File: config.mk
export PLATFORM = ihp-sg13g2
export DESIGN_NAME = instr_fetch_unit
export DESIGN_NICKNAME = d
export VERILOG_FILES = /design/src/rtl/ifu_pkg.sv /design/src/rtl/ifu_next_pc.sv /design/src/rtl/instr_fetch_unit.sv
export SDC_FILE = /design/constraint.sdc
export NUM_CORES = 1
export LEC_CHECK = 0
export BUFFER_PORTS_ARGS = -buffer_cell sg13g2_buf_2
export CORE_MARGIN = 20
export CORE_UTILIZATION = 49
export DETAILED_ROUTE_END_ITERATION = 12
export GPL_TIMING_DRIVEN = 0
export HOLD_SLACK_MARGIN = 0.03
export MAX_ROUTING_LAYER = Metal4
export PLACE_DENSITY_LB_ADDON = 0.25
export SLEW_MARGIN = 20
export SYNTH_ARGS = -nofsm -noshare
export SYNTH_HDL_FRONTEND = slang
export SYNTH_HIERARCHICAL = 1
export SYNTH_SLANG_ARGS = --single-unit
File: constraint.sdc
create_clock -name clk -period 2.2 [get_ports clk]
set_input_delay 0.22 -clock clk [delete_from_list [all_inputs] [get_ports clk]]
set_output_delay 0.22 -clock clk [all_outputs]
set_load 0.01 [all_outputs]
File: src/rtl/ifu_pkg.sv
// Shared types and constants for the instruction fetch unit.
// Field positions follow the MIPS-style R/I/J instruction layouts.
package ifu_pkg;

    typedef enum logic [0:0] {
        S_FETCH = 1'b0,
        S_VALID = 1'b1
    } ifu_state_e;

    localparam logic [31:0] IFU_PC_RESET = 32'h0000_3000;

    localparam int OP_HI     = 31;
    localparam int OP_LO     = 26;
    localparam int RS_HI     = 25;
    localparam int RS_LO     = 21;
    localparam int RT_HI     = 20;
    localparam int RT_LO     = 16;
    localparam int RD_HI     = 15;
    localparam int RD_LO     = 11;
    localparam int FUNC_HI   = 5;
    localparam int FUNC_LO   = 0;
    localparam int IMM_HI    = 15;
    localparam int IMM_LO    = 0;
    localparam int TARGET_HI = 25;
    localparam int TARGET_LO = 0;

    // Branch offsets are word counts; this yields the byte offset.
    function automatic logic [31:0] branch_byte_offset(input logic [15:0] imm16);
        return {{14{imm16[15]}}, imm16, 2'b00};
    endfunction

endpackage

File: src/rtl/ifu_next_pc.sv
// Next-PC selection: jump > taken branch > sequential.
// Purely combinational; all arithmetic wraps modulo 2^32.
module ifu_next_pc
    import ifu_pkg::*;
(
    input  logic [31:0] pc,
    input  logic [15:0] imm16,
    input  logic [25:0] target,
    input  logic        branch,
    input  logic        zero,
    input  logic        jump,
    output logic [31:0] next_pc
);

    logic [31:0] pc4;

    always_comb begin
        pc4 = pc + 32'd4;
        if (jump) begin
            next_pc = {pc4[31:28], target, 2'b00};
        end else if (branch && zero) begin
            next_pc = pc4 + branch_byte_offset(imm16);
        end else begin
            next_pc = pc4;
        end
    end

endmodule

File: src/rtl/instr_fetch_unit.sv
// Instruction fetch stage: PC, req/ready fetch from imem, instruction register.
// Optional performance counters are built only when IFU_PERF_CNT_EN is defined.
module instr_fetch_unit
    import ifu_pkg::*;
#(
    parameter logic [31:0] PC_RESET = IFU_PC_RESET,
    parameter int          ADDR_W   = 32
) (
    input  logic              clk,
    input  logic              reset,
    output logic              imem_req,
    output logic [ADDR_W-1:0] imem_addr,
    input  logic              imem_ready,
    input  logic [31:0]       imem_rdata,
    input  logic              stall,
    input  logic              branch,
    input  logic              jump,
    input  logic              zero,
    output logic              instr_valid,
    output logic [ADDR_W-1:0] pc,
    output logic [31:0]       ir,
    output logic [5:0]        op,
    output logic [4:0]        rs,
    output logic [4:0]        rt,
    output logic [4:0]        rd,
    output logic [5:0]        func,
    output logic [15:0]       imm16,
    output logic [25:0]       target,
    output logic [31:0]       perf_fetched,
    output logic [31:0]       perf_wait,
    output logic              state_dbg
);

    ifu_state_e  state_q, state_d;
    logic [31:0] pc_q, pc_d;
    logic [31:0] ir_q, ir_d;
    logic [31:0] next_pc;
    logic        fetch_wait;
    logic        advance;

    ifu_next_pc u_next_pc (
        .pc      (pc_q),
        .imm16   (ir_q[IMM_HI:IMM_LO]),
        .target  (ir_q[TARGET_HI:TARGET_LO]),
        .branch  (branch),
        .zero    (zero),
        .jump    (jump),
        .next_pc (next_pc)
    );

    // branch/jump/zero only matter on the advance edge, via next_pc.
    always_comb begin
        state_d    = state_q;
        pc_d       = pc_q;
        ir_d       = ir_q;
        fetch_wait = 1'b0;
        advance    = 1'b0;
        case (state_q)
            S_FETCH: begin
                if (imem_ready) begin
                    ir_d    = imem_rdata;
                    state_d = S_VALID;
                end else begin
                    fetch_wait = 1'b1;
                end
            end
            S_VALID: begin
                if (!stall) begin
                    advance = 1'b1;
                    pc_d    = next_pc;
                    state_d = S_FETCH;
                end
            end
            default: state_d = S_FETCH;
        endcase
    end

    always_ff @(posedge clk) begin
        if (reset) begin
            state_q <= S_FETCH;
            pc_q    <= PC_RESET;
            ir_q    <= 32'h0;
        end else begin
            state_q <= state_d;
            pc_q    <= pc_d;
            ir_q    <= ir_d;
        end
    end

`ifdef IFU_PERF_CNT_EN
    logic [31:0] fetched_q, fetched_d;
    logic [31:0] wait_q, wait_d;

    always_comb begin
        fetched_d = fetched_q + {31'd0, advance};
        wait_d    = wait_q + {31'd0, fetch_wait};
    end

    always_ff @(posedge clk) begin
        if (reset) begin
            fetched_q <= 32'h0;
            wait_q    <= 32'h0;
        end else begin
            fetched_q <= fetched_d;
            wait_q    <= wait_d;
        end
    end

    assign perf_fetched = fetched_q;
    assign perf_wait    = wait_q;
`else
    logic unused_perf;
    assign unused_perf  = fetch_wait ^ advance;
    assign perf_fetched = 32'h0;
    assign perf_wait    = 32'h0;
`endif

    // Outputs are forced idle while reset is asserted, even before it is sampled.
    assign imem_req    = (state_q == S_FETCH) && !reset;
    assign instr_valid = (state_q == S_VALID) && !reset;
    assign imem_addr   = pc_q;
    assign pc          = pc_q;
    assign ir          = ir_q;
    assign state_dbg   = state_q;

    assign op     = ir_q[OP_HI:OP_LO];
    assign rs     = ir_q[RS_HI:RS_LO];
    assign rt     = ir_q[RT_HI:RT_LO];
    assign rd     = ir_q[RD_HI:RD_LO];
    assign func   = ir_q[FUNC_HI:FUNC_LO];
    assign imm16  = ir_q[IMM_HI:IMM_LO];
    assign target = ir_q[TARGET_HI:TARGET_LO];

endmodule
-- Word-level counts from Yosys, hierarchy flattened
Index checks and enable logic that the tools add are counted.
- output and inout bits: 232
- flip-flop bits (word level): 65
- logic and storage cells: 18
- input bits: 39
- add/subtract/negate cells: 2
- reductions and logical operators: 6
- bitwise operators: 2
- muxes and demuxes: 5
- operators by type and width (operator ; count):
    32-bit two-way mux ; 2
    32-bit by 3-bit adder with 32-bit output, second input constant ; 1
    32-bit adder ; 1
    2-bit AND reduction ; 2
    1-bit logical AND ; 3
    1-bit two-way mux ; 2
    1-bit NOT ; 2
    1-bit one-hot mux with 2 select lines ; 1
    1-bit logical NOT ; 1

-- Depth between registers and ports, before layout
Gate-level depths: netlist of run 1.
- depth after elaboration: 4
- mapped depth: 18

-- By module
The synthesis of run 1 kept the hierarchy.
- by module, submodules not included (module ; area an instance (um2) ; seq. area each (um2) ; instances ; cells each):
    instr_fetch_unit ; 7266.7 ; 3184.3 ; 1 ; 454
    ifu_next_pc ; 5083.5 ; 0.0 ; 1 ; 475

-- Least setup slack after synthesis of run 1
Ideal clock, no wire load.
- path type: register -> register
- start: reg pc_q[8], in the netlist imem_addr[8]
- end: reg pc_q[26], in the netlist imem_addr[26]
- cell stages (with the launch flop): 16
- data arrival time: 2.349 ns
- setup slack: -0.267 ns
- clock period less this slack: 2.467 ns
- path through: dfrbpq_1 > buf_16 > nand4_1 > nor4_2 > mux2_1 > a221oi_1 > nor2b_1 > or3_2 > a221oi_1 > buf_2 > and2_2 > a22oi_1 > xnor2_1 > a221oi_1 > nor2b_1 > mux2_1
- longest elaborated chain between the ends: 4
- ends and longest elaborated chain (what ; line ; RTL):
    start, declared ; instr_fetch_unit.sv:35 ; logic [31:0] pc_q, pc_d;
    start signal, assigned ; instr_fetch_unit.sv:85 ; pc_q <= pc_d;
    32-bit by 3-bit adder with 32-bit output (*) ; ifu_next_pc.sv:18 ; pc4 = pc + 32'd4;
    32-bit adder ; ifu_next_pc.sv:22 ; next_pc = pc4 + branch_byte_offset(imm16);
    32-bit two-way mux (*) ; ifu_next_pc.sv:21 ; end else if (branch && zero) begin
    32-bit two-way mux (*) ; ifu_next_pc.sv:19 ; if (jump) begin
    named net next_pc[26] ; instr_fetch_unit.sv:37 ; logic [31:0] next_pc;
Mark *: on every way through the listed nets, which the timed path passes. The rest lies on a longest branch.
A chain may end at the register's enable or synchronous reset.

-- Worst setup path after layout of run 1
- start: reg pc_q[4], in the netlist imem_addr[4]
- end: reg pc_q[17], in the netlist imem_addr[17]
The elaborated chain is that of the path after synthesis.

==> key figures, run 1 <==
Setup path
  – R2r endpoint: imem_addr[17]$_SDFFE_PP0P_
  – R2R cell count: 20
  – Worst setup EP type: flip-flop
  – Critical path class: flip-flop to flip-flop
  – Crit path max fanout: 5
  – Startpoint Class: flip-flop
  – Setup slack, reg-to-reg: -0.46 ns
  – FF-to-FF Start: imem_addr[4]$_SDFFE_PP0P_
  – Arr. time, crit path: about 2.9 ns
  – Critical Path RT: 2.39 ns

Synthesis
  – Post-synthesis simple-gate area fraction: between 20% and 30%
  – Compound-Gate Fraction of Synth Area: 9.46%
  – Mapped Cells: 929
  – Largest cells by area after synthesis: dfrbpq_1 (26%), buf_1 (11%), nor2b_1 (10%), mux2_1 (10%), xnor2_1 (5.6%)
  – Yosys warning count: 4
  – Post-synthesis cell area: between 0.01 and 0.015 mm2
  – Post-synthesis mux area share: 11.1%
  – Syn_area_per_cell: 13.3 um2
  – Largest family of logic cells by synthesized area: simple AND/OR/NAND/NOR gates
  – Sequential share of the synthesized area: between 20% and 30%
  – Post-synth top cells: buf_1 (190), nor2b_1 (140), mux2_1 (68)
  – Top-count cell post-synth: buf_1
  – XOR/XNOR share of the synthesized area: around 7.6%
  – Yosys top cell area share: around 26%
  – Seq cells post-synth: between 60 and 70
  – Count of cell types in the netlist: 44
  – Synth Flop Type: dfrbpq_1
  – Post-synth top area cell: dfrbpq_1

Timing
  – RSZ-0062 raised after global routing: yes
  – Worst Hold Slack: about 0.10 ns
  – Final Hold Fails: 0
  – Fmax: 376 MHz
  – Worst Skew: 0.00565 ns
  – Slew Limit Fails: 0
  – Pins over their fanout limit: 1
  – Fin crit share: 121%
  – Slew HR: 88.2%
  – Post-layout min period: between 2 and 3 ns
  – Setup ws final: -0.461 ns
  – Least-Margin Pin Slew: roughly 0.29 ns
  – Final setup violation count: 20

Clock network
  – Clk sinks: between 60 and 70
  – CTS root buf: buf_8
  – CTS Buffer Depth: 2
  – Clock latency on the worst-skew pair: ~0.3 ns
  – Clk slew on worst S/H paths: approximately 0.03 ns
  – Hold_buf cts: 0
  – Clock buffers created by TritonCTS: 17
  – CTS tree: done
  – Htree depth: 4

Placement
  – PortBufs: about 200
  – GP Congestion: around 0.8
  – DP Worst Slack: -1.11 ns
  – DP HPWL: about 28,000 um

Global route
  – First-pass GRT wire length: 51,500 um
  – Total grt overflow: 0
  – Initial antenna violation count: 0
  – Total GRT Usage: 16.1%
  – Largest net degree at the start of global routing: 17
  – Vias in the first global route: roughly 7,000

Floorplan
  – Die area: just under 0.04 mm2
  – Die X: 199 um
  – # Taps: 0
  – Top Ports: 271
  – Starting Density: between 50% and 60%
  – Core ar.: 0.0245 mm2
  – Height of the die: approximately 200 um
  – Row cnt: between 40 and 50

Cells and area
  – # diodes: 0
  – Share of layout cells above drive strength 1: between 20% and 30%
  – Synth-to-layout area growth: 39.5%
  – Final #Nets: around 1,400

Power and ir drop
  – Cell Pwr Density: around 230 mW/mm2
  – Leak: 588 nW
  – VDD IR max: 4940 uV

Detailed routing
  – Wire length per cell: between 20 and 25 um
  – DR vias/cell: 5.16
  – 1st-iter DRT viols: 405
  – DRT Wirelength: approximately 35,000 um
  – DRC: 0
  – DR vias: 7,326
  – Detail Route Antenna Nets: 0
  – Detailed Routing Iterations Pass 1: 5

Min path
  – Hold_sp: imem_ready
  – Worst min-delay path class: primary input to flip-flop
  – Hold depth: 3
  – Endpoint, Worst Hold: state_dbg$_SDFF_PP0_

Run status
  – Status: finished with violations
  – Failing checks: max-fanout violations, negative setup slack

Job
  – Max-Cap Viols: 0
[per-layer routing]
metal	global-route usage, %	up-vias	wire length, um
Metal1	-	3801	-
Metal2	28.2	3168	17200
Metal3	18.4	357	15700
Metal4	1.03	0	2360
Metal5	-	-	0
[cell usage in the layout (no fill, tap or decap), types with 16 or more instances in the layout]
cell / n
tiehi: 65
mux2_1: 68
o21ai_1: 45
and2_1: 20
nor2b_1: 131
buf_2: 234
buf_8: 29
buf_1: 285
inv_1: 32
xor2_1: 17
nor3_1: 16
buf_16: 21
dfrbpq_1: 55
nand2_1: 58
tielo: 64
a21oi_1: 20
xnor2_1: 48
a221oi_1: 17
nor2_1: 38
[per-stage QoR]
stage / power (mW) / cells / utilization (%) / setup TNS, ns / cell area, um2
finish: 3.99 / 1419 / 70.2 / -7.17 / 17200
global route: 4.12 / 1419 / 70.2 / -10.31 / 17200
CTS: 3.98 / 1400 / 69.4 / -5.25 / 17000
detailed placement: 2.36 / 1309 / 63.3 / -17.16 / 15500
global placement: 2.33 / 1260 / 61.9 / -9.29 / 15200
floorplan: 2.13 / 1056 / - / -1.58 / 13300
[critical path: stages (launching register included)]
cell and delay [ns]:
dfrbpq_2 0.20, nand3_1 0.09, buf_4 0.11, buf_1 0.07, or2_1 0.13, a221oi_1 0.19
buf_2 0.15, and3_1 0.12, a221oi_1 0.04, buf_4 0.11, buf_8 0.07, buf_8 0.07
a221oi_1 0.13, buf_2 0.12, a21oi_2 0.07, a21o_1 0.12, o21ai_1 0.08, mux4_1 0.28
a221oi_1 0.13, nor2b_1 0.15, mux2_1 0.10
[where the power goes]
| part | internal, mW | switching (mW) | total, mW |
|---|---|---|---|
| clock | 1.11 | 0.475 | 1.58 |
| sequential | 1.66 | 0.0386 | 1.69 |
| combinational | 0.357 | 0.349 | 0.707 |
[logic make-up (layout without fill, tap and decap cells)]
kind of cell | Yosys count | after routing
simple gates | 358 | 358
buf+inv | 254 | 617
flops | 65 | 65
mux | 73 | 73
xor+xnor | 65 | 65
other cells | 2 | 129
compound gates | 112 | 112
[area by class of cell]
| cell class | instances | area (um2) |
|---|---|---|
| Buffer | 225 | 2160 |
| Clock buffer | 17 | 749 |
| Clock inverter | 15 | 81.6 |
| Fill cell | 1217 | 7320 |
| Inverter | 19 | 107 |
| Multi-Input combinational cell | 608 | 6870 |
| Sequential cell | 65 | 3200 |
| Tie cell | 129 | 936 |
| Timing Repair Buffer | 341 | 3120 |
[state kept, by name, summed over array words and instances (netlist names)]
signal,count
imem_addr,32
ir,32
state_dbg,1
[how the worst max path moves through the flow]
stage | end | slack [ns] | cells after the start | from
2_1_floorplan | imem_addr[17]$_SDFFE_PP0P_ | -0.18 | 14 | imem_addr[5]$_SDFFE_PP0P_
3_3_place_gp | imem_addr[28]$_SDFFE_PP0P_ | -0.60 | 17 | imem_addr[3]$_SDFFE_PP0P_
3_5_place_dp | imem_addr[28]$_SDFFE_PP0P_ | -1.11 | 18 | imem_addr[8]$_SDFFE_PP0P_
4_1_cts | imem_addr[25]$_SDFFE_PP0P_ | -0.39 | 21 | imem_addr[8]$_SDFFE_PP0P_
5_1_grt | imem_addr[22]$_SDFFE_PP0P_ | -0.64 | 20 | imem_addr[7]$_SDFFE_PP0P_
6_report | imem_addr[17]$_SDFFE_PP0P_ | -0.46 | 20 | imem_addr[4]$_SDFFE_PP0P_
[what timing repair did]
item	in CTS	in global routing
gates resized for setup	58	35
setup buffers	68	38
setup endpoints to repair	22	22
pin swaps	44	44
Note: power is estimated with default switching activity, not from simulation.
==> run 2, diff against run 1 <==
--- a/config.mk
+++ b/config.mk
@@ -8,6 +8,7 @@
 export BUFFER_PORTS_ARGS = -buffer_cell sg13g2_buf_2
 export CORE_MARGIN = 20
 export CORE_UTILIZATION = 49
+export CTS_BUF_LIST = sg13g2_buf_16
 export DETAILED_ROUTE_END_ITERATION = 12
 export GPL_TIMING_DRIVEN = 0
 export HOLD_SLACK_MARGIN = 0.03
@@ -18,3 +19,4 @@
 export SYNTH_HDL_FRONTEND = slang
 export SYNTH_HIERARCHICAL = 1
 export SYNTH_SLANG_ARGS = --single-unit
+export TNS_END_PERCENT = 1
==> run 2 against run 1 <==
  * The run still ends with max-fanout violations, negative setup slack unresolved
  * Non-clock buffer count down 18
  * Core utilization down 0.78 points
  * Critical endpoint is now imem_addr[10]$_SDFFE_PP0P_
  * Largest cell class unchanged
  * Clock skew up 0.0087 ns
  * Critical path type unchanged
==> key figures, run 2 (same netlist as run 1, synthesis figures left out) <==
Setup path
  – Critical path class: flip-flop to flip-flop (unchanged)
  – Crit path max fanout: 8 (was 5)
  – Max incr delay on CP: 0.22 ns (was 0.28 ns)
  – Most used cell, CP: buf_1 (was a221oi_1)
  – Startpoint Class: flip-flop (unchanged)
  – CP max stage cell: a221oi_1 (was mux4_1)
  – Arr. time, crit path: 2.79 ns (was 2.85 ns)
  – R2R cell count: 28 (was 20)
  – Critical Path RT: 2.30 ns (was 2.39 ns)
  – Worst setup EP type: flip-flop (unchanged)

Detailed routing
  – DRT Wirelength: 34,300 um (was 35,300 um)
  – Detail Route Antenna Nets: 0 (unchanged)
  – Metal3 wire len: 15,400 um (was 15,700 um)
  – Metal2 wire length: 17,600 um (was 17,200 um)
  – DRC: 0 (unchanged)
  – Metal4 wire length: 1330 um (was 2360 um)
  – 1st-iter DRT viols: 356 (was 405)
  – Wire length per cell: 24.5 um (was 24.9 um)
  – DR vias: 7,154 (was 7,326)
  – Detailed Routing Iterations Pass 1: 5 (unchanged)
  – DR vias/cell: 5.11 (was 5.16)

Cells and area
  – Final Util: 69.4% (was 70.2%)
  – Storage cell area: 0.00320 mm2 (about the same)
  – Commonest cells after routing, fill and taps aside: buf_1 (283), buf_2 (221), nor2b_1 (133) (was buf_1 (285), buf_2 (234), nor2b_1 (131))
  – # diodes: 0 (unchanged)
  – Share of layout cells above drive strength 1: 23.8% (was 25.2%)
  – Synth-to-layout area growth: 37.9% (was 39.5%)
  – Filler cells: 1,233 (was 1,217)
  – Most common cell after layout, fill and taps aside: buf_1 (unchanged)
  – Design Area, Final: 0.0170 mm2 (was 0.0172 mm2)
  – Area of the multi-input gates: 0.00686 mm2 (was 0.00687 mm2)
  – Final #Nets: 1,427 (was 1,445)

Global route
  – Total grt overflow: 0 (unchanged)
  – First-pass GRT wire length: 49,700 um (was 51,500 um)
  – Total GRT Usage: 15.4% (was 16.1%)
  – Initial antenna violation count: 0 (unchanged)
  – Largest net degree at the start of global routing: 17 (unchanged)
  – Vias in the first global route: 6,997 (was 7,047)

Clock network
  – Clock latency on the worst-skew pair: 0.22 ns (was 0.30 ns)
  – Hold_buf cts: 0 (unchanged)
  – CTS tree: done (unchanged)
  – Clk slew on worst S/H paths: 0.03 ns (about the same)
  – Clk sinks: 65 (unchanged)
  – Clock buffers created by TritonCTS: 17 (unchanged)
  – CTS root buf: buf_16 (was buf_8)
  – Htree depth: 4 (unchanged)
  – CTS Buffer Depth: 2 (unchanged)

Timing
  – Fmax: 371 MHz (was 376 MHz)
  – RSZ-0062 raised after global routing: yes (unchanged)
  – Final setup violation count: 22 (was 20)
  – Pins over their fanout limit: 1 (unchanged)
  – Post-layout min period: 2.70 ns (was 2.66 ns)
  – Worst Skew: 0.0144 ns (was 0.00565 ns)
  – Slew HR: 88.6% (was 88.2%)
  – Final Hold Fails: 0 (unchanged)
  – Setup Total Neg Slack: -7.56 ns (was -7.17 ns)
  – Least-Margin Pin Slew: 0.285 ns (was 0.295 ns)
  – Setup ws final: -0.497 ns (was -0.461 ns)
  – Fin crit share: 123% (was 121%)
  – Slew Limit Fails: 0 (unchanged)

Floorplan
  – Row cnt: 41 (unchanged)
  – Core ar.: 0.0245 mm2 (unchanged)
  – Starting Density: 50.3% (unchanged)
  – Top Ports: 271 (unchanged)
  – Die X: 199 um (unchanged)
  – Die area: 0.0395 mm2 (unchanged)
  – # Taps: 0 (unchanged)
  – Height of the die: 199 um (unchanged)

Power and ir drop
  – Comb pwr share: 17.3% (was 17.7%)
  – Cell Pwr Density: 235 mW/mm2 (was 231 mW/mm2)
  – Net Switching: 0.867 mW (was 0.863 mW)
  – Switching portion of total power: 21.6% (was 21.7%)
  – Flop pwr share: 42.3% (was 42.5%)
  – VDD IR max: 33,900 uV (was 4940 uV)
  – Leak: 597 nW (was 588 nW)
  – Int Power: 3.14 mW (was 3.12 mW)
  – Power Total: 4.01 mW (was 3.99 mW)
  – Clock share of power: 40.4% (was 39.7%)

Placement
  – PortBufs: 204 (unchanged)
  – DP HPWL: 27,000 um (was 27,700 um)
  – DP Worst Slack: -0.879 ns (was -1.11 ns)
  – Dpl cell area: 0.0155 mm2 (about the same)
  – GP Congestion: 0.792 (was 0.818)

Min path
  – Worst min-delay path class: primary input to flip-flop (unchanged)
  – Hold depth: 3 (unchanged)

Run status
  – Failing checks: max-fanout violations, negative setup slack (unchanged)
  – Status: finished with violations (unchanged)

Job
  – Max-Cap Viols: 0 (unchanged)
[run 2: routing by layer]
metal / GRT usage (%) / share of wire (%)
Metal5: - / 0
Metal4: 0.579 / 3.9
Metal2: 26.7 / 51
Metal3: 18.2 / 45
[run 2: path summary, 6_finish.rpt]
check | slack, ns | to | startpoint
min | 0.18 | state_dbg$_SDFF_PP0_ | imem_ready
max | -0.50 | imem_addr[10]$_SDFFE_PP0P_ | imem_addr[3]$_SDFFE_PP0P_
max reg2reg | -0.50 | imem_addr[10]$_SDFFE_PP0P_ | imem_addr[3]$_SDFFE_PP0P_
min reg2reg | 0.37 | state_dbg$_SDFF_PP0_ | state_dbg$_SDFF_PP0_
[run 2: timing repair]
action                                  4_1_cts  5_1_grt
setup buffers                                43       26
resized for setup                            24       42
pin swaps                                    26       27
endpoints found under the setup margin       22       23
[run 2: power groups by stage]
stage	clock, mW	sequential [mW]	combinational, mW
after floorplan	0	1.71	0.417
after global placement	0	1.72	0.606
after detailed placement	0	1.71	0.650
after CTS	1.64	1.69	0.664
after global routing	1.69	1.70	0.751
final	1.62	1.69	0.695
[run 2: through the flow]
stage                     instances  hold WS, ns
final                          1401        0.183
after global routing           1401        0.153
after CTS                      1380        0.171
after detailed placement       1309        0.362
after global placement         1260        0.351
after floorplan                1056        0.328
[run 2: final cells by class]
type | instances | share of cell area [%]
multi-input combinational | 608 | 40.3
sequential | 65 | 18.8
timing repair buffer | 321 | 16.8
buffer | 227 | 13.0
tie | 129 | 5.50
clock buffer | 17 | 4.53
inverter | 19 | 0.618
clock inverter | 15 | 0.479
[run 2: critical path: cells and delay by family (launching register included)]
family	cells	cell delay, ns
and+or+nand+nor	3	0.22
buffers and inverters	17	1.29
AOI/OAI and AO/OA	5	0.49
xor gates and xnor gates	2	0.27
DFF	1	0.19
muxes	1	0.10
